File: config.mk
export PLATFORM = ihp-sg13g2
export DESIGN_NAME = pipelined_csel_adder
export DESIGN_NICKNAME = d
export VERILOG_FILES = /design/src/rtl/pipelined_csel_adder.sv
export SDC_FILE = /design/constraint.sdc
export NUM_CORES = 1
export LEC_CHECK = 0
export BUFFER_PORTS_ARGS = -buffer_cell sg13g2_buf_2
export CORE_MARGIN = 25
export CORE_UTILIZATION = 57
export DETAILED_ROUTE_END_ITERATION = 10
export PLACE_DENSITY_LB_ADDON = 0.15
export RECOVER_POWER = 100
export SYNTH_ARGS = -nofsm -noshare
export SYNTH_HDL_FRONTEND = slang
export SYNTH_SLANG_ARGS = --single-unit
File: constraint.sdc
create_clock -name clk -period 1.47 [get_ports clk]
set_clock_uncertainty 0.05 [all_clocks]
set_input_delay 0.147 -clock clk [delete_from_list [all_inputs] [get_ports clk]]
set_output_delay 0.147 -clock clk [all_outputs]
set_load 0.02 [all_outputs]
File: src/rtl/pipelined_csel_adder.sv
// rtl/pipelined_csel_adder.sv - two-stage pipelined carry-select adder with valid/ready flow control
// Define CSEL_OVF_EN to add the registered signed-overflow output ovf.
module pipelined_csel_adder #(
  parameter int WIDTH = 16,
  parameter int BLK   = 4
) (
  input  logic             clk,
  input  logic             rst,
  input  logic             in_valid,
  output logic             in_ready,
  input  logic [WIDTH-1:0] a,
  input  logic [WIDTH-1:0] b,
  input  logic             cin,
  output logic             out_valid,
  input  logic             out_ready,
  output logic [WIDTH-1:0] sum,
  output logic             cout
`ifdef CSEL_OVF_EN
 ,output logic             ovf
`endif
);

  localparam int  BLK_SAFE = (BLK >= 1) ? BLK : 1;
  localparam bit  CFG_OK   = (BLK >= 1) && (WIDTH >= BLK) && ((WIDTH % BLK_SAFE) == 0);
  localparam int  NB       = (WIDTH / BLK_SAFE >= 1) ? WIDTH / BLK_SAFE : 1;

  generate
    if (!CFG_OK) begin : g_bad_cfg
      $error("pipelined_csel_adder: WIDTH must be a multiple of BLK with WIDTH >= BLK >= 1");
    end
  endgenerate

  logic                     en;
  logic [NB-1:0][BLK_SAFE-1:0] s0_d, s1_d, s0_q, s1_q;
  logic [NB-1:0]            c0_d, c1_d, c0_q, c1_q;
  logic                     cin_q, v1_q;
  logic [WIDTH-1:0]         sum_d, sum_q;
  logic                     cout_d, cout_q, out_valid_q;

  // A stalled output freezes the whole pipe; otherwise every stage advances.
  assign en        = !out_valid_q || out_ready;
  assign in_ready  = en;
  assign out_valid = out_valid_q;
  assign sum       = sum_q;
  assign cout      = cout_q;

  always_comb begin
    s0_d = '0;
    s1_d = '0;
    c0_d = '0;
    c1_d = '0;
    for (int k = 0; k < NB; k++) begin
      {c0_d[k], s0_d[k]} = {1'b0, a[k*BLK_SAFE +: BLK_SAFE]} + {1'b0, b[k*BLK_SAFE +: BLK_SAFE]};
      {c1_d[k], s1_d[k]} = {1'b0, a[k*BLK_SAFE +: BLK_SAFE]} + {1'b0, b[k*BLK_SAFE +: BLK_SAFE]}
                           + {{BLK_SAFE{1'b0}}, 1'b1};
    end
  end

  always_ff @(posedge clk) begin
    if (rst) begin
      v1_q <= 1'b0;
    end else if (en) begin
      v1_q  <= in_valid;
      s0_q  <= s0_d;
      s1_q  <= s1_d;
      c0_q  <= c0_d;
      c1_q  <= c1_d;
      cin_q <= cin;
    end
  end

  always_comb begin
    logic carry;
    carry = cin_q;
    sum_d = '0;
    for (int k = 0; k < NB; k++) begin
      sum_d[k*BLK_SAFE +: BLK_SAFE] = carry ? s1_q[k] : s0_q[k];
      carry                         = carry ? c1_q[k] : c0_q[k];
    end
    cout_d = carry;
  end

  always_ff @(posedge clk) begin
    if (rst) begin
      out_valid_q <= 1'b0;
      sum_q       <= '0;
      cout_q      <= 1'b0;
    end else if (en) begin
      out_valid_q <= v1_q;
      sum_q       <= sum_d;
      cout_q      <= cout_d;
    end
  end

`ifdef CSEL_OVF_EN
  logic a_msb_q, b_msb_q, ovf_d, ovf_q;

  assign ovf_d = (a_msb_q == b_msb_q) && (sum_d[WIDTH-1] != a_msb_q);
  assign ovf   = ovf_q;

  always_ff @(posedge clk) begin
    if (en) begin
      a_msb_q <= a[WIDTH-1];
      b_msb_q <= b[WIDTH-1];
    end
  end

  always_ff @(posedge clk) begin
    if (rst) begin
      ovf_q <= 1'b0;
    end else if (en) begin
      ovf_q <= ovf_d;
    end
  end
`endif

endmodule

File: ihp-sg13g2_excerpts/config.mk
# From ihp-sg13g2/config.mk (excerpt)
# The design's config.mk overrides what is set with ?=.
export DONT_USE_CELLS += \
sg13g2_lgcp_1 \
sg13g2_sighold \
sg13g2_slgcp_1 \
sg13g2_dfrbp_2
export IO_PLACER_V ?= Metal2
export IO_PLACER_H ?= Metal3
export CORE_MARGIN ?= 17.5
export PLACE_DENSITY ?= 0.65
export MIN_ROUTING_LAYER    ?= Metal2
export MAX_ROUTING_LAYER    ?= Metal5
File: ihp-sg13g2_excerpts/tech.lef
# From ihp-sg13g2/lef/sg13g2_tech.lef (excerpt)
LAYER Metal1
  TYPE ROUTING ;
  DIRECTION HORIZONTAL ;
  PITCH 0.42 ;
  WIDTH 0.16 ;
END Metal1
LAYER Metal2
  TYPE ROUTING ;
  DIRECTION VERTICAL ;
  PITCH 0.48 ;
  WIDTH 0.20 ;
END Metal2
LAYER Metal3
  TYPE ROUTING ;
  DIRECTION HORIZONTAL ;
  PITCH 0.42 ;
  WIDTH 0.20 ;
END Metal3
LAYER Metal4
  TYPE ROUTING ;
  DIRECTION VERTICAL ;
  PITCH 0.48 ;
  WIDTH 0.20 ;
END Metal4
LAYER Metal5
  TYPE ROUTING ;
  DIRECTION HORIZONTAL ;
  PITCH 0.42 ;
  WIDTH 0.20 ;
END Metal5
# From ihp-sg13g2/lef/sg13g2_stdcell.lef (excerpt)
SITE CoreSite
  CLASS CORE ;
  SIZE 0.48 BY 3.78 ;
END CoreSite
File: ihp-sg13g2_excerpts/setRC.tcl
# From ihp-sg13g2/setRC.tcl (excerpt)
# kohm/um and pF/um, for estimates until the routed wires are extracted.
set_layer_rc -layer Metal2 -resistance 2.53519E-03 -capacitance 1.69121E-04
set_layer_rc -layer Metal3 -resistance 1.54329E-03 -capacitance 1.82832E-04
set_layer_rc -layer Metal4 -resistance 6.31424E-04 -capacitance 1.66454E-04
set_layer_rc -layer Metal5 -resistance 6.84051E-04 -capacitance 8.57431E-05
set_wire_rc -signal -resistance 2.07259E-03 -capacitance 1.73072E-04
set_wire_rc -clock -resistance 2.48603E-03 -capacitance 1.44812E-04
File: ihp-sg13g2_excerpts/cells.lib
/* Parts of the Liberty data used for synthesis and timing (excerpt, values as in the source). It
   holds, for a selection of cell families, the type with the most total area after synthesis (run
   1). It also covers part of the worst setup path after layout (run 1). Delay tables are given for
   some arcs of that path, cut to the rows and columns near its slews and loads. Where several
   tables fit an arc's edges, the slowest sets its delay; tables that set no delay on this path are
   left out. Other cells, attributes and tables are omitted. */
/* ihp-sg13g2/lib/sg13g2_stdcell_typ_1p20V_25C.lib */
library (sg13g2_stdcell_typ_1p20V_25C) {
  delay_model : table_lookup;
  capacitive_load_unit (1,pf);
  leakage_power_unit : "1pW";
  time_unit : "1ns";
  voltage_unit : "1V";
  nom_temperature : 25;
  nom_voltage : 1.2;
  operating_conditions (sg13g2_stdcell_typ_1p20V_25C) {
    process : 1;
    temperature : 25;
    voltage : 1.2;
  }
  lu_table_template (TIMING_DELAY_7x7ds1) {
    variable_1 : input_net_transition;
    variable_2 : total_output_net_capacitance;
  }
  cell (sg13g2_and2_1) {
    area : 9.072;
    pin (X) {
      direction : "output";
      function : "(A*B)";
      timing () {
        related_pin : "A";
        timing_sense : positive_unate;
        timing_type : combinational;
        cell_fall (TIMING_DELAY_7x7ds1) {
          index_1 ("0.0186, 0.0966");
          index_2 ("0.001, 0.0234, 0.039");
          values ( \
            "0.0563805, 0.112298, 0.147222", \
            "0.0899375, 0.147249, 0.182314" \
          );
        }
      }
    }
    pin (A) {
      direction : "input";
      capacitance : 0.00254256;
    }
    pin (B) {
      direction : "input";
      capacitance : 0.00253612;
    }
  }
  cell (sg13g2_buf_2) {
    area : 9.072;
    pin (X) {
      direction : "output";
      function : "A";
      timing () {
        related_pin : "A";
        timing_sense : positive_unate;
        timing_type : combinational;
        cell_fall (TIMING_DELAY_7x7ds1) {
          index_1 ("0.0186, 0.0966, 0.174");
          index_2 ("0.001, 0.0468, 0.078");
          values ( \
            "0.0610477, 0.122568, 0.157706", \
            "0.0973287, 0.160149, 0.195372", \
            "0.121182, 0.185907, 0.221283" \
          );
        }
      }
    }
    pin (A) {
      direction : "input";
      capacitance : 0.00261926;
    }
  }
  cell (sg13g2_dfrbpq_1) {
    area : 48.9888;
    cell_leakage_power : 510.516;
    pin (Q) {
      direction : "output";
      function : "IQ";
    }
    pin (CLK) {
      direction : "input";
      capacitance : 0.00276968;
    }
    pin (D) {
      direction : "input";
      capacitance : 0.00141962;
    }
    pin (RESET_B) {
      direction : "input";
      capacitance : 0.00508666;
    }
    ff (IQ,IQN) {
      clear : "RESET_B'";
      clocked_on : "CLK";
      next_state : "D";
    }
  }
  cell (sg13g2_mux2_2) {
    area : 19.9584;
    pin (X) {
      direction : "output";
      function : "(!S*A0)+(S*A1)";
      timing () {
        related_pin : "S";
        timing_sense : negative_unate;
        timing_type : combinational;
        when : "(A0 * !A1)";
        cell_rise (TIMING_DELAY_7x7ds1) {
          index_1 ("0.0186, 0.0966");
          index_2 ("0.001, 0.0468");
          values ( \
            "0.127595, 0.205286", \
            "0.161034, 0.238787" \
          );
        }
      }
    }
    pin (A0) {
      direction : "input";
      capacitance : 0.00277208;
    }
    pin (A1) {
      direction : "input";
      capacitance : 0.00287527;
    }
    pin (S) {
      direction : "input";
      capacitance : 0.00504218;
    }
  }
  cell (sg13g2_nand2_1) {
    area : 7.2576;
    cell_leakage_power : 81.2456;
    pin (Y) {
      direction : "output";
      function : "!(A*B)";
    }
    pin (A) {
      direction : "input";
      capacitance : 0.00288593;
    }
    pin (B) {
      direction : "input";
      capacitance : 0.00297812;
    }
  }
  cell (sg13g2_nor3_1) {
    area : 9.072;
    pin (Y) {
      direction : "output";
      function : "!(A+B+C)";
      timing () {
        related_pin : "B";
        timing_sense : negative_unate;
        timing_type : combinational;
        cell_rise (TIMING_DELAY_7x7ds1) {
          index_1 ("0.0186, 0.0966, 0.174");
          index_2 ("0.001, 0.0234");
          values ( \
            "0.0713288, 0.270165", \
            "0.0964829, 0.298894", \
            "0.112423, 0.325133" \
          );
        }
      }
    }
    pin (A) {
      direction : "input";
      capacitance : 0.00301098;
    }
    pin (B) {
      direction : "input";
      capacitance : 0.00302226;
    }
    pin (C) {
      direction : "input";
      capacitance : 0.00289876;
    }
  }
  cell (sg13g2_o21ai_1) {
    area : 9.072;
    cell_leakage_power : 126.64;
    pin (Y) {
      direction : "output";
      function : "!((A1+A2)*B1)";
    }
    pin (A1) {
      direction : "input";
      capacitance : 0.00337155;
    }
    pin (A2) {
      direction : "input";
      capacitance : 0.0033406;
    }
    pin (B1) {
      direction : "input";
      capacitance : 0.00320963;
    }
  }
}
# ---- Use of the excerpt's cells after synthesis (run 1)
# cell count area_um2
set synth_cells_by_type {}
lappend synth_cells_by_type {dfrbpq_1 60 2939.3}
lappend synth_cells_by_type {o21ai_1 42 381.0}
lappend synth_cells_by_type {nand2_1 52 377.4}
lappend synth_cells_by_type {nor3_1 24 217.7}
lappend synth_cells_by_type {and2_1 11 99.8}
lappend synth_cells_by_type {mux2_2 2 39.9}
lappend synth_cells_by_type {{types not in the excerpt (20)} 189 1961.3}
lappend synth_cells_by_type {{all cells} 380 6016.5}

# ---- Slew, load and delay along the final worst setup path (run 1)
# With extracted wires. A load is pins plus wire; the timer also models wire resistance, so a delay can differ from the table's value at that load.
dict set report layout_launch {
  path_kind {flip-flop to flip-flop}
  launch_clk_at_ns 0.3268
}
# cell arc edges input_wire_delay_ns in_slew_ns load_cap_pF arc_delay_ns
set layout_path_arcs {}
lappend layout_path_arcs {dfrbpq_1 CLK->Q rise->rise 0.0000 0.0306 0.0098 0.1876}
lappend layout_path_arcs {mux2_2 S->X rise->fall 0.0001 0.0491 0.0350 0.2310}
lappend layout_path_arcs {mux2_2 S->X fall->rise 0.0006 0.0876 0.0342 0.2131}
lappend layout_path_arcs {mux2_1 S->X rise->fall 0.0007 0.0876 0.0171 0.2154}
lappend layout_path_arcs {buf_2 A->X fall->fall 0.0004 0.0766 0.0298 0.1270}
lappend layout_path_arcs {and2_1 A->X fall->fall 0.0003 0.0585 0.0065 0.0875}
lappend layout_path_arcs {nor3_1 B->Y fall->rise 0.0001 0.0309 0.0044 0.1052}
dict set report layout_path_end {
  arrival_time_ns 1.4957
  t_required_ns 1.6100
  slack_ns 0.1143
}

==> results, run 1 <==
- The first TritonRoute pass finished after 6 iterations.
- The largest net degree at the start of global routing is 17.
- The internal portion of the total power is 3.67 mW.
- After detailed routing, the average wire length per cell comes to 19.7 um.
- During placement, the flow inserted port buffers numbering 55.
- The class of the most critical setup path is reg -> reg.
- The multi-input combinational cell area is 0.00285 sq mm.
- The data arrival time of the worst path is 1500 ps.
- The initial cell density of the core is 59.9%.
- The switching power as a share of total power is 19.8%.
- The worst-case clock buffer depth is 2.
- Summing every instance area after synthesis gives 0.00602 sq mm.
- Of the total power, registers draw 57.2%.
- The top-level I/O count is 56.
- The count of nets left with antenna violations once routing finished came out at 0.
- The residual DRC count is 0.
- The number of levels in the clock H-tree is 4.
- The number of antenna violations at the first check in global routing is 0.
- The standby leakage power is 199 nW.
- The number of failing hold endpoints at the final stage came to 0.
- The area growth from synthesis to layout is 23.7%.
- The number of buffers inserted during clock tree synthesis is 17.
- Synthesis handed over a netlist of 380 instances.
- The site row count is 26.
- The via count of the first global-routing pass is 2820.
- The path class of the lowest-slack min-delay path is in -> reg.
- The clock network accounts for 27.7% of the total power.
- In this run the vertical extent of the chip is 153 um.
- Max-cap violations in this run came to 0.
- The post-route netlist has 11.2% of its cells at a drive strength greater than 1.
- Clock latency on the worst-skew pair, taken at its later pin, is 330 ps.
- The total half-perimeter wirelength after legalization and detailed placement is 8400 um.
- Setup repair after global routing left no endpoint under its margin.
- Static timing analysis puts the maximum clock frequency at 0.738 GHz.
- The max-fanout violation count is 1.
- Summing all non-filler instances in the final layout gives an area of 0.00744 sq mm.
- The tree is rooted in a sg13g2_buf_4.
- In this run, synthesis produced a sequential element count of 60.
- Fill cells in the final layout number 501.
- The worst slew margin relative to its limit is 86.8%.
- Setup violations remaining at the end of the flow were counted as 0.
- Of the synthesized area, sequential elements account for 48.9%.
- Clock-pin slew was measured on the worst setup and hold paths at 30 ps.
- Power spread over the standard cell area amounts to 615 mW/mm^2.
- For the pin with the worst max-slew slack, the measured transition is 331 ps.
- In the final design database the tool counted 563 nets.
- The kind of launch point of the worst setup path is a flip-flop.
- In the synthesized netlist the dominant register cell turns out to be sg13g2_dfrbpq_1.
- For this design the total switching power over the nets is 907 uW.
- The placeable core region is 0.0100 sq mm.
- Clock tree synthesis found a total of 60 sinks.
- The unique cell type count in the Yosys netlist is 26.
- TritonCTS built the clock tree.
- After detailed routing, the number of vias per cell comes to 5.24.
- The die covers 0.0233 sq mm.
- The sequential cell area in the final layout is 0.00294 sq mm.
- The data required time of the critical path is 1610 ps.
- The total wire length is 10400 um.
- Global routing used 6.36% of the available tracks across all layers.
- VDD sags by at most 6.03 mV.
- The flow ran to the end, but the final reports show violations.
- The floorplan die width is 153 um.
- Per report_power, the combinational group accounts for 15.1% of the total.
- The design received a total of 0 well taps at floorplan.
- The worst setup path is captured at a flip-flop.
- Of all nets on the critical path, the largest fanout is 8.
- Routability-driven placement finished with a final weighted congestion of 0.541.
- The fraction of the cycle the final worst path needs is 92.2%.
- The first global-routing pass estimated 16900 um of wire.
- The number of warnings reported in the yosys synthesis log is 1.
- Global routing finished with a remaining overflow of 0.
- The average cell area after synthesis is 15.8 sq um.
- The total count of max-transition violations in the final report came to 0.
- The clock period could shrink to 1360 ps.
- The first routing iteration left 141 violations.
- For the final routed database, the setup TNS stands at 0 ps.
- The number of diodes is 0.
- The post-place instance area is 0.00703 sq mm.
- The checks that failed: max-fanout violations.
- The number of vias after detailed routing is 2769.
==> layout by cell type, fill, tap and decap left out <==
cell type,instances
sg13g2_dfrbpq_1,60
sg13g2_tiehi,60
sg13g2_nand2_1,52
sg13g2_nor2_1,49
sg13g2_o21ai_1,42
sg13g2_buf_1,41
sg13g2_buf_2,39
sg13g2_nor3_1,24
sg13g2_a21oi_1,22
sg13g2_xnor2_1,20
sg13g2_inv_1,17
sg13g2_xor2_1,16
sg13g2_buf_8,16
sg13g2_mux2_1,13
sg13g2_and2_1,11
sg13g2_nand3_1,8
sg13g2_a21o_1,6
sg13g2_or3_1,6
sg13g2_nor4_1,6
sg13g2_dlygate4sd3_1,5
sg13g2_and3_1,4
sg13g2_or2_1,3
sg13g2_a22oi_1,2
sg13g2_mux2_2,2
sg13g2_nor2b_1,1
sg13g2_a21oi_2,1
sg13g2_nand2b_1,1
sg13g2_buf_4,1
==> routing by layer <==
metal / track usage (%) / up-vias / routed length (um)
Metal5: 0 / - / 0
Metal1: - / 1556 / -
Metal2: 17.1 / 1185 / 5990
Metal3: 9.28 / 28 / 4260
Metal4: 0 / 0 / 177
==> repair_timing <==
action,in CTS,in global routing
hold endpoints to repair,5,0
hold buffers,5,0
setup buffers,0,0
endpoints found under the setup margin,0,2
resized for setup,0,1
==> cell usage after synthesis (2+ instances only) <==
master | count | area [sq um]
sg13g2_a21o_1 | 6 | 76.2
sg13g2_a21oi_1 | 22 | 200
sg13g2_a22oi_1 | 2 | 21.7
sg13g2_and2_1 | 11 | 99.8
sg13g2_and3_1 | 4 | 50.8
sg13g2_buf_1 | 15 | 109
sg13g2_dfrbpq_1 | 60 | 2940
sg13g2_inv_1 | 13 | 70.8
sg13g2_mux2_1 | 13 | 236
sg13g2_mux2_2 | 2 | 39.9
sg13g2_nand2_1 | 52 | 377
sg13g2_nand3_1 | 8 | 72.6
sg13g2_nor2_1 | 49 | 356
sg13g2_nor3_1 | 24 | 218
sg13g2_nor4_1 | 6 | 65.3
sg13g2_o21ai_1 | 42 | 381
sg13g2_or2_1 | 3 | 27.2
sg13g2_or3_1 | 6 | 76.2
sg13g2_xnor2_1 | 20 | 290
sg13g2_xor2_1 | 16 | 232
==> metrics by stage <==
step	setup slack [ps]	power [mW]	utilization [%]	hold WS [ps]	std cells
finish	114	4.58	74.1	16.2	528
global route	4.41	4.78	74.1	9.27	528
CTS	71.6	4.63	74.9	12.9	528
detailed placement	79.8	3.34	70.0	228	502
global placement	174	3.31	70.0	223	502
floorplan	175	3.11	-	207	439
==> power by group through the flow <==
stage	Clock, mW	Sequential, mW	Combinational [mW]
final	1.27	2.62	0.690
after global routing	1.36	2.64	0.780
after CTS	1.29	2.62	0.719
after detailed placement	0	2.64	0.707
after global placement	0	2.63	0.683
after floorplan	0	2.66	0.451
==> kinds of logic (layout without fill, tap and decap cells) <==
family / Yosys count / count (layout) / share of synthesized area, %
compound gates: 73 / 73 / 11.5
xor+xnor: 36 / 36 / 8.69
buf+inv: 30 / 119 / 3.62
flops: 60 / 60 / 48.9
mux: 15 / 15 / 4.58
other cells: 1 / 60 / 0.121
simple gates: 165 / 165 / 22.6
==> final timing paths <==
path	from	end	slack, ps	cells after the start
setup / recovery	cin_q	sum[15]	110	6
setup reg to reg	cin_q	sum[15]	110	6
hold reg to reg	c0_q[1]	c0_q[1]	230	2
hold / removal	b[7]	c0_q[1]	20	3
==> layout make-up <==
| class | count | area share, % |
|---|---|---|
| multi-input combinational | 289 | 38.3 |
| clock buffer | 17 | 5.26 |
| timing repair buffer | 85 | 9.85 |
| inverter | 13 | 0.951 |
| tie | 60 | 5.85 |
| clock inverter | 4 | 0.292 |
| sequential | 60 | 39.5 |
==> worst max-delay path, stage by stage (launching register included) <==
cell and delay [ps]:
sg13g2_dfrbpq_1 190, sg13g2_mux2_2 230, sg13g2_mux2_2 210, sg13g2_mux2_1 220
sg13g2_buf_2 130, sg13g2_and2_1 90, sg13g2_nor3_1 110
==> registers in the layout (all words and copies together), names as in the netlist <==
register	count
c0_q	4
c1_q	4
cin_q	1
cout	1
out_valid	1
s0_q	16
s1_q	16
sum	16
v1_q	1
No activity file was read; power rests on OpenSTA's default activity.
==> run 2, diff against run 1 <==
--- a/config.mk
+++ b/config.mk
@@ -5,6 +5,7 @@
 export SDC_FILE = /design/constraint.sdc
 export NUM_CORES = 1
 export LEC_CHECK = 0
+export ABC_AREA = 1
 export BUFFER_PORTS_ARGS = -buffer_cell sg13g2_buf_2
 export CORE_MARGIN = 25
 export CORE_UTILIZATION = 57
==> results, run 2 <==
- The maximum fanout encountered on the critical timing path is 6.
- The data arrival time of the worst path is 1420 ps.
- The flow ran to the end, but the final reports show violations.
- The worst voltage drop across the vdd grid is 14.2 mV.
- The floorplan die width is 151 um.
- The synthesized design spends more area on one cell type than any other, namely sg13g2_dfrbpq_1.
- The via count of the first global-routing pass is 2764.
- The buffer type at the clock tree root is sg13g2_buf_4.
- The number of antenna violations at the first check in global routing was 0.
- After the last flow step, the layout net total stands at 569.
- The first global-routing pass estimated 16100 um of wire.
- In this run, post-CTS hold repair placed 3 buffers.
- The type of element capturing the critical path is a flip-flop.
- The flip-flop and latch count after synthesis is 60.
- The commonest cells after synthesis are 93 x sg13g2_nand2_1, 60 x sg13g2_dfrbpq_1, 46 x sg13g2_o21ai_1.
- The DRC violation total after the first TritonRoute iteration is 172.
- The total count of max-transition violations in the final report is 0.
- Sequential cells were found to cover 51.0% of the synthesized design area.
- The placeable core region is 0.00981 sq mm.
- The total half-perimeter wirelength after legalization and detailed placement is 8040 um.
- The length of the first detailed-routing pass in iterations is 4.
- Clock latency on the worst-skew pair, taken at its later pin, is 320 ps.
- The H-tree was split into 4 levels.
- The path class of the lowest-slack min-delay path is in -> reg.
- The total number of clock tree sinks is 60.
- The post-place instance area is 0.00670 sq mm.
- The proportion of netlist area held by the largest area contributor is 51.0%.
- In the layout the commonest cells are 93 x sg13g2_nand2_1, 60 x sg13g2_dfrbpq_1, 60 x sg13g2_tiehi, 47 x sg13g2_inv_1, 46 x sg13g2_o21ai_1.
- The residual DRC count is 0.
- In the final layout, the share of cells above drive strength 1 is 10.9%.
- The worst slew margin relative to its limit is 85.2%.
- The die is 151 um tall.
- The most common cell after layout, fill and taps aside is sg13g2_nand2_1.
- The worst path buffer plus inverter count is 0.
- The class of the most critical setup path is reg -> reg.
- The number of maximum-capacitance violations is 0.
- The number of failing hold endpoints at the final stage is 0.
- In the post-synthesis netlist, the cell with the most instances is sg13g2_nand2_1.
- The largest net degree at the start of global routing is 17.
- The peak per-stage delay on the critical path is 350 ps.
- The overall global routing resource usage is 6.38%.
- Cells fill 72.6% of the core in the end.
- The remaining antenna violation count after routing is 0.
- The final reports fail on max-fanout violations.
- Synthesis handed over a netlist of 388 instances.
- The detailed router placed 2691 vias in this run.
- The site row count is 26.
- The top-level I/O count is 56.
- During placement, the flow inserted port buffers numbering 55.
- The worst path uses 85.9% of the clock period.
- For this run, the leading register cell type out of synthesis is sg13g2_dfrbpq_1.
- The total wire length is 9840 um.
- The tap cell instance count is 0.
- Setup repair after global routing left no endpoint under its margin.
- In this design, the largest share of critical-path delay is due to compound AO/OA/AOI/OAI gates.
- The average cell area after synthesis is 14.8 sq um.
- The filler cells instantiated in the layout total 492.
- The worst-case clock buffer depth is 2.
- Routability-driven placement finished with a final weighted congestion of 0.504.
- The actual transition at the worst max-transition pin is 371 ps.
- The number of diodes is 0.
- The number of buffers inserted during clock tree synthesis is 17.
- The clock-pin slew on the worst setup and hold paths is 30 ps.
- At the worst endpoint, the required time is 1620 ps.
- Among all stages on the critical path, the largest delay is contributed by sg13g2_o21ai_1.
- The area growth from synthesis to layout is 23.7%.
- In the routed layout, each cell is associated on average with a via count of 5.04.
- Walking the worst path, the cells encountered are nand2_1 -> o21ai_1 -> o21ai_1 -> nand2_2 -> nand3b_1 -> nand3_1 -> nand2_1.
- The aggregate negative setup slack is 0 ps.
- Setup violations remaining at the end of the flow were counted as 0.
- The standby leakage power is 204 nW.
- The clock period minus worst slack is 1260 ps.
- Post-CTS timing repair inserted 0 buffers for setup.
- For this run, the number of Yosys warnings is 1.
- The achievable frequency is 0.792 GHz.
- The finished cells cover 0.00713 sq mm.
- The wire length per cell is 18.4 um.
- TritonCTS built the clock tree.
- Once the floorplan was initialized, standard cells occupied 58.7% of the core.
- The overflow left after global routing is 0.
- The unique cell type count in the Yosys netlist is 24.
- The mapped netlist covers 0.00576 sq mm.
- The total of cells resized after clock tree synthesis is 0.
- The die covers 0.0227 sq mm.
- In the post-synthesis netlist, the biggest area contributors are sg13g2_dfrbpq_1 51%, sg13g2_nand2_1 12%, sg13g2_o21ai_1 7.2%.
- The kind of launch point of the worst setup path is a flip-flop.
- The ratio of total power to cell area is 640 mW/mm^2.
- The max-fanout violation count is 1.
run 2: changes by cell type after synthesis, moves of 7 or more:
cell	change
sg13g2_inv_1	+30
sg13g2_mux2_1	-10
sg13g2_nor2_1	-15
sg13g2_and2_1	-7
sg13g2_nand3_1	+17
sg13g2_xnor2_1	-14
sg13g2_nand2_1	+41
sg13g2_nor3_1	-24
run 2: path summary, 6_finish.rpt:
kind | startpoint | end | slack [ps] | cells after the start
max | cin_q | sum[14] | 210 | 7
min reg2reg | sum[6] | sum[6] | 230 | 2
max reg2reg | cin_q | sum[14] | 210 | 7
min | out_ready | out_valid | 10 | 4
run 2: stage by stage:
step	power (mW)	std cells	hold WS (ps)	setup WS [ps]
final	4.56	534	13.2	207
after floorplan	3.10	447	150	268
after global routing	4.78	534	32.1	49.7
after detailed placement	3.32	510	232	227
after global placement	3.30	510	226	290
after CTS	4.61	534	14.3	214
run 2: power by group:
part,internal [mW],switching [mW],total [mW]
Clock,0.825,0.446,1.27
Combinational,0.259,0.409,0.668
Sequential,2.54,0.0811,2.62
Total,3.62,0.936,4.56
run 2: logic make-up (layout without fill, tap and decap cells):
logic type	Yosys count	count (layout)	synth area share [%]
AOI/OAI and AO/OA	71	71	11.5
xor gates and xnor gates	23	23	5.80
buffers and inverters	56	143	6.55
DFF	60	60	51.0
muxes	4	4	1.29
other	1	60	0.126
and+or+nand+nor	173	173	23.7
run 2: area by class of cell:
cell class / count / area (sq um) / area share [%]
tie cells: 60 / 435 / 6.11
repair buffers: 79 / 666 / 9.35
multi-input cells: 271 / 2440 / 34.2
clock buffers: 17 / 392 / 5.50
inverters: 43 / 234 / 3.28
clock inverters: 4 / 21.8 / 0.306
flip-flops and latches: 60 / 2940 / 41.3
run 2: routing by layer:
metal   routed length (um)  track usage [%]  vias to the layer above
Metal5                   0                0                        -
Metal4                 337            0.165                        0
Metal3                4050             9.22                       46
Metal2                5450             17.1                     1129
Metal1                   -                -                     1516
run 2: worst min-delay path, stage by stage:
cell	delay [ps]
sg13g2_buf_2	50
sg13g2_nor2b_1	40
sg13g2_inv_1	50
sg13g2_a21oi_1	60
==> run 3, diff against run 2 <==
--- a/config.mk
+++ b/config.mk
@@ -7,8 +7,8 @@
 export LEC_CHECK = 0
 export ABC_AREA = 1
 export BUFFER_PORTS_ARGS = -buffer_cell sg13g2_buf_2
-export CORE_MARGIN = 25
-export CORE_UTILIZATION = 57
+export CORE_MARGIN = 22
+export CORE_UTILIZATION = 55
 export DETAILED_ROUTE_END_ITERATION = 10
 export PLACE_DENSITY_LB_ADDON = 0.15
 export RECOVER_POWER = 100
==> results, run 3 (synthesis gave the netlist of run 2 again) <==
- 56 I/O pins were placed.
- After clock tree synthesis, the clock-pin slew on the worst setup and hold paths is 30 ps.
- At the worst endpoint, the arrival time is 1480 ps.
- The average via count per standard cell is 5.00.
- The floorplan step defined a die boundary enclosing 0.0214 sq mm.
- Dividing the final minimum period by the clock period gives 89.9%.
- The worst setup path is of the in -> reg kind.
- The cell depth of the worst min-delay path is 4.
- The number of nets in the layout is 571.
- The total overflow left after global routing is 0.
- CTS built an H-tree with a depth of 4.
- The clock net in this run drives a total of 60 sinks.
- The first detailed-routing pass took 4 iterations.
- Counting along the longest clock path gives a buffer depth of 2.
- The top metal layer carrying routed signals is Metal4.
- For the worst setup path, the data required time is 1630 ps.
- The number of cells on the worst reg-to-reg path is 7.
- The die is 146 um wide.
- In the layout the commonest cells are 93 x sg13g2_nand2_1, 60 x sg13g2_dfrbpq_1, 60 x sg13g2_tiehi, 47 x sg13g2_inv_1, 46 x sg13g2_o21ai_1.
- Setup violations remaining at the end of the flow were counted as 0.
- The number of maximum-capacitance violations is 0.
- In this run, post-CTS repair resized a total of 0 instances.
- 0 antenna diodes ended up in the layout.
- The port buffer count is 55.
- The maximum fanout encountered on the critical timing path is 8.
- In this run the worst hold path is classified as in -> reg.
- The final core area utilization is 71.1%.
- The endpoint identified for the worst register-to-register timing path is cout.
- The clock latency on the worst-skew pair is 330 ps.
- The worst-case hold path end point is out_valid.
- The total count of max-transition violations in the final report is 0.
- During tapcell insertion the tool placed 0 well taps.
- The flow ran to the end, but the final reports show violations.
- The reg-to-reg setup timing slack is 170 ps.
- Detailed placement ended at an HPWL of 7970 um.
- The buffer type at the clock tree root is sg13g2_buf_4.
- In the final timing run, aggregate negative setup slack is 0 ps.
- Once the floorplan was initialized, standard cells occupied 57.3% of the core.
- The placeable core region is 0.0100 sq mm.
- The start point of the worst hold path is out_ready.
- The first global-routing pass estimated 16400 um of wire.
- Counting the buffers created by CTS gives 17.
- The actual transition at the worst max-transition pin is 387 ps.
- The ratio of total power to cell area is 641 mW/mm^2.
- Cells with a size suffix above 1 make up 10.8% of the layout.
- Leaving out fill and tap cells, the most frequent cell in the layout is sg13g2_nand2_1.
- The total Metal4 wirelength after detailed routing is 181 um.
- The routed layout has 2678 vias.
- The overall global routing resource usage is 6.85%.
- Row generation in the floorplan step produced 26 rows.
- The residual DRC count is 0.
- Counting the fill cells in the layout gives 523.
- The via count of the first global-routing pass is 2775.
- Entering global routing, the biggest net connects 17 pins.
- The total wire length is 9920 um.
- The TritonCTS clock tree is done.
- The max-fanout violation count was 1.
- Once detail routing completed, the nets flagged for antenna violations numbered 0.
- The worst setup path is launched from an input pin.
- The die is 146 um tall.
- The achievable frequency is 0.757 GHz.
- The worst slew margin relative to its limit is 84.5%.
- The DRC violation total after the first TritonRoute iteration is 121.
- The detailed router put a total of 5690 um of wire on Metal2.
- Summed over all nets, wire length on Metal3 after detailed routing comes to 4060 um.
- The smallest clock period supported by the final layout is computed as 1320 ps.
- The worst-case IR drop observed on VDD is 8.29 mV.
- The number of failing hold endpoints at the final stage is 0.
- The standby leakage power is 215 nW.
- The area growth from synthesis to layout is 23.9%.
- Setup repair after global routing left no endpoint under its margin.
- The checks that failed: max-fanout violations.
- The type of element capturing the critical path is a flip-flop.
- The buffer count from post-CTS setup fixing is 0.
- The congestion estimate from routability-driven global placement came to 0.540.
- The number of antenna violations at the first check in global routing is 0.
- The wire length per cell is 18.5 um.
- The start of the worst register-to-register path is cin_q.
[run 3: cell type report]
class / instances / area (sq um) / share of cell area [%]
Tie cell: 60 / 435 / 6.10
Clock buffer: 17 / 392 / 5.49
Timing Repair Buffer: 81 / 680 / 9.53
Multi-Input combinational cell: 271 / 2440 / 34.1
Clock inverter: 4 / 21.8 / 0.305
Inverter: 43 / 234 / 3.28
Sequential cell: 60 / 2940 / 41.2
[run 3: timing repair]
item,CTS,global route
setup endpoints to repair,0,0
endpoints found under the hold margin,3,0
hold buffers,3,0
[run 3: power by group]
group	internal, mW	switching (mW)
clock	0.826	0.456
sequential	2.54	0.0817
combinational	0.260	0.412
total	3.63	0.950
[run 3: how the worst max path moves through the flow]
stage,startpoint,to,slack (ps),depth (start not counted)
after floorplan,cin_q,sum[14],270,8
after global placement,out_valid,c1_q[1],230,8
after detailed placement,out_valid,c1_q[1],160,8
after CTS,rst,c1_q[1],140,9
after global routing,rst,c1_q[1],8,9
final,rst,c1_q[1],150,9
[run 3: stage by stage]
stage | total power, mW | setup slack (ps) | cells | hold slack (ps) | instance area, sq um
2_1_floorplan | 3.10 | 268 | 447 | 150 | 6190
3_3_place_gp | 3.30 | 233 | 512 | 227 | 6710
3_5_place_dp | 3.32 | 164 | 512 | 232 | 6710
4_1_cts | 4.63 | 144 | 536 | 3.06 | 7170
5_1_grt | 4.78 | 7.94 | 536 | 10.9 | 7140
6_report | 4.58 | 149 | 536 | 11.9 | 7140
[run 3: worst max-delay path, cell delays in order]
cell	delay, ps
sg13g2_dlygate4sd3_1	370
sg13g2_buf_2	90
sg13g2_nor2_1	100
sg13g2_buf_1	170
sg13g2_buf_1	190
sg13g2_buf_1	190
sg13g2_nor2_1	60
sg13g2_a21oi_1	70
sg13g2_nand2_1	80
[run 3: layer usage]
layer	global-route usage [%]	vias up
Metal5	0	-
Metal4	0	0
Metal3	10.2	32
Metal2	18.2	1127
Metal1	-	1519
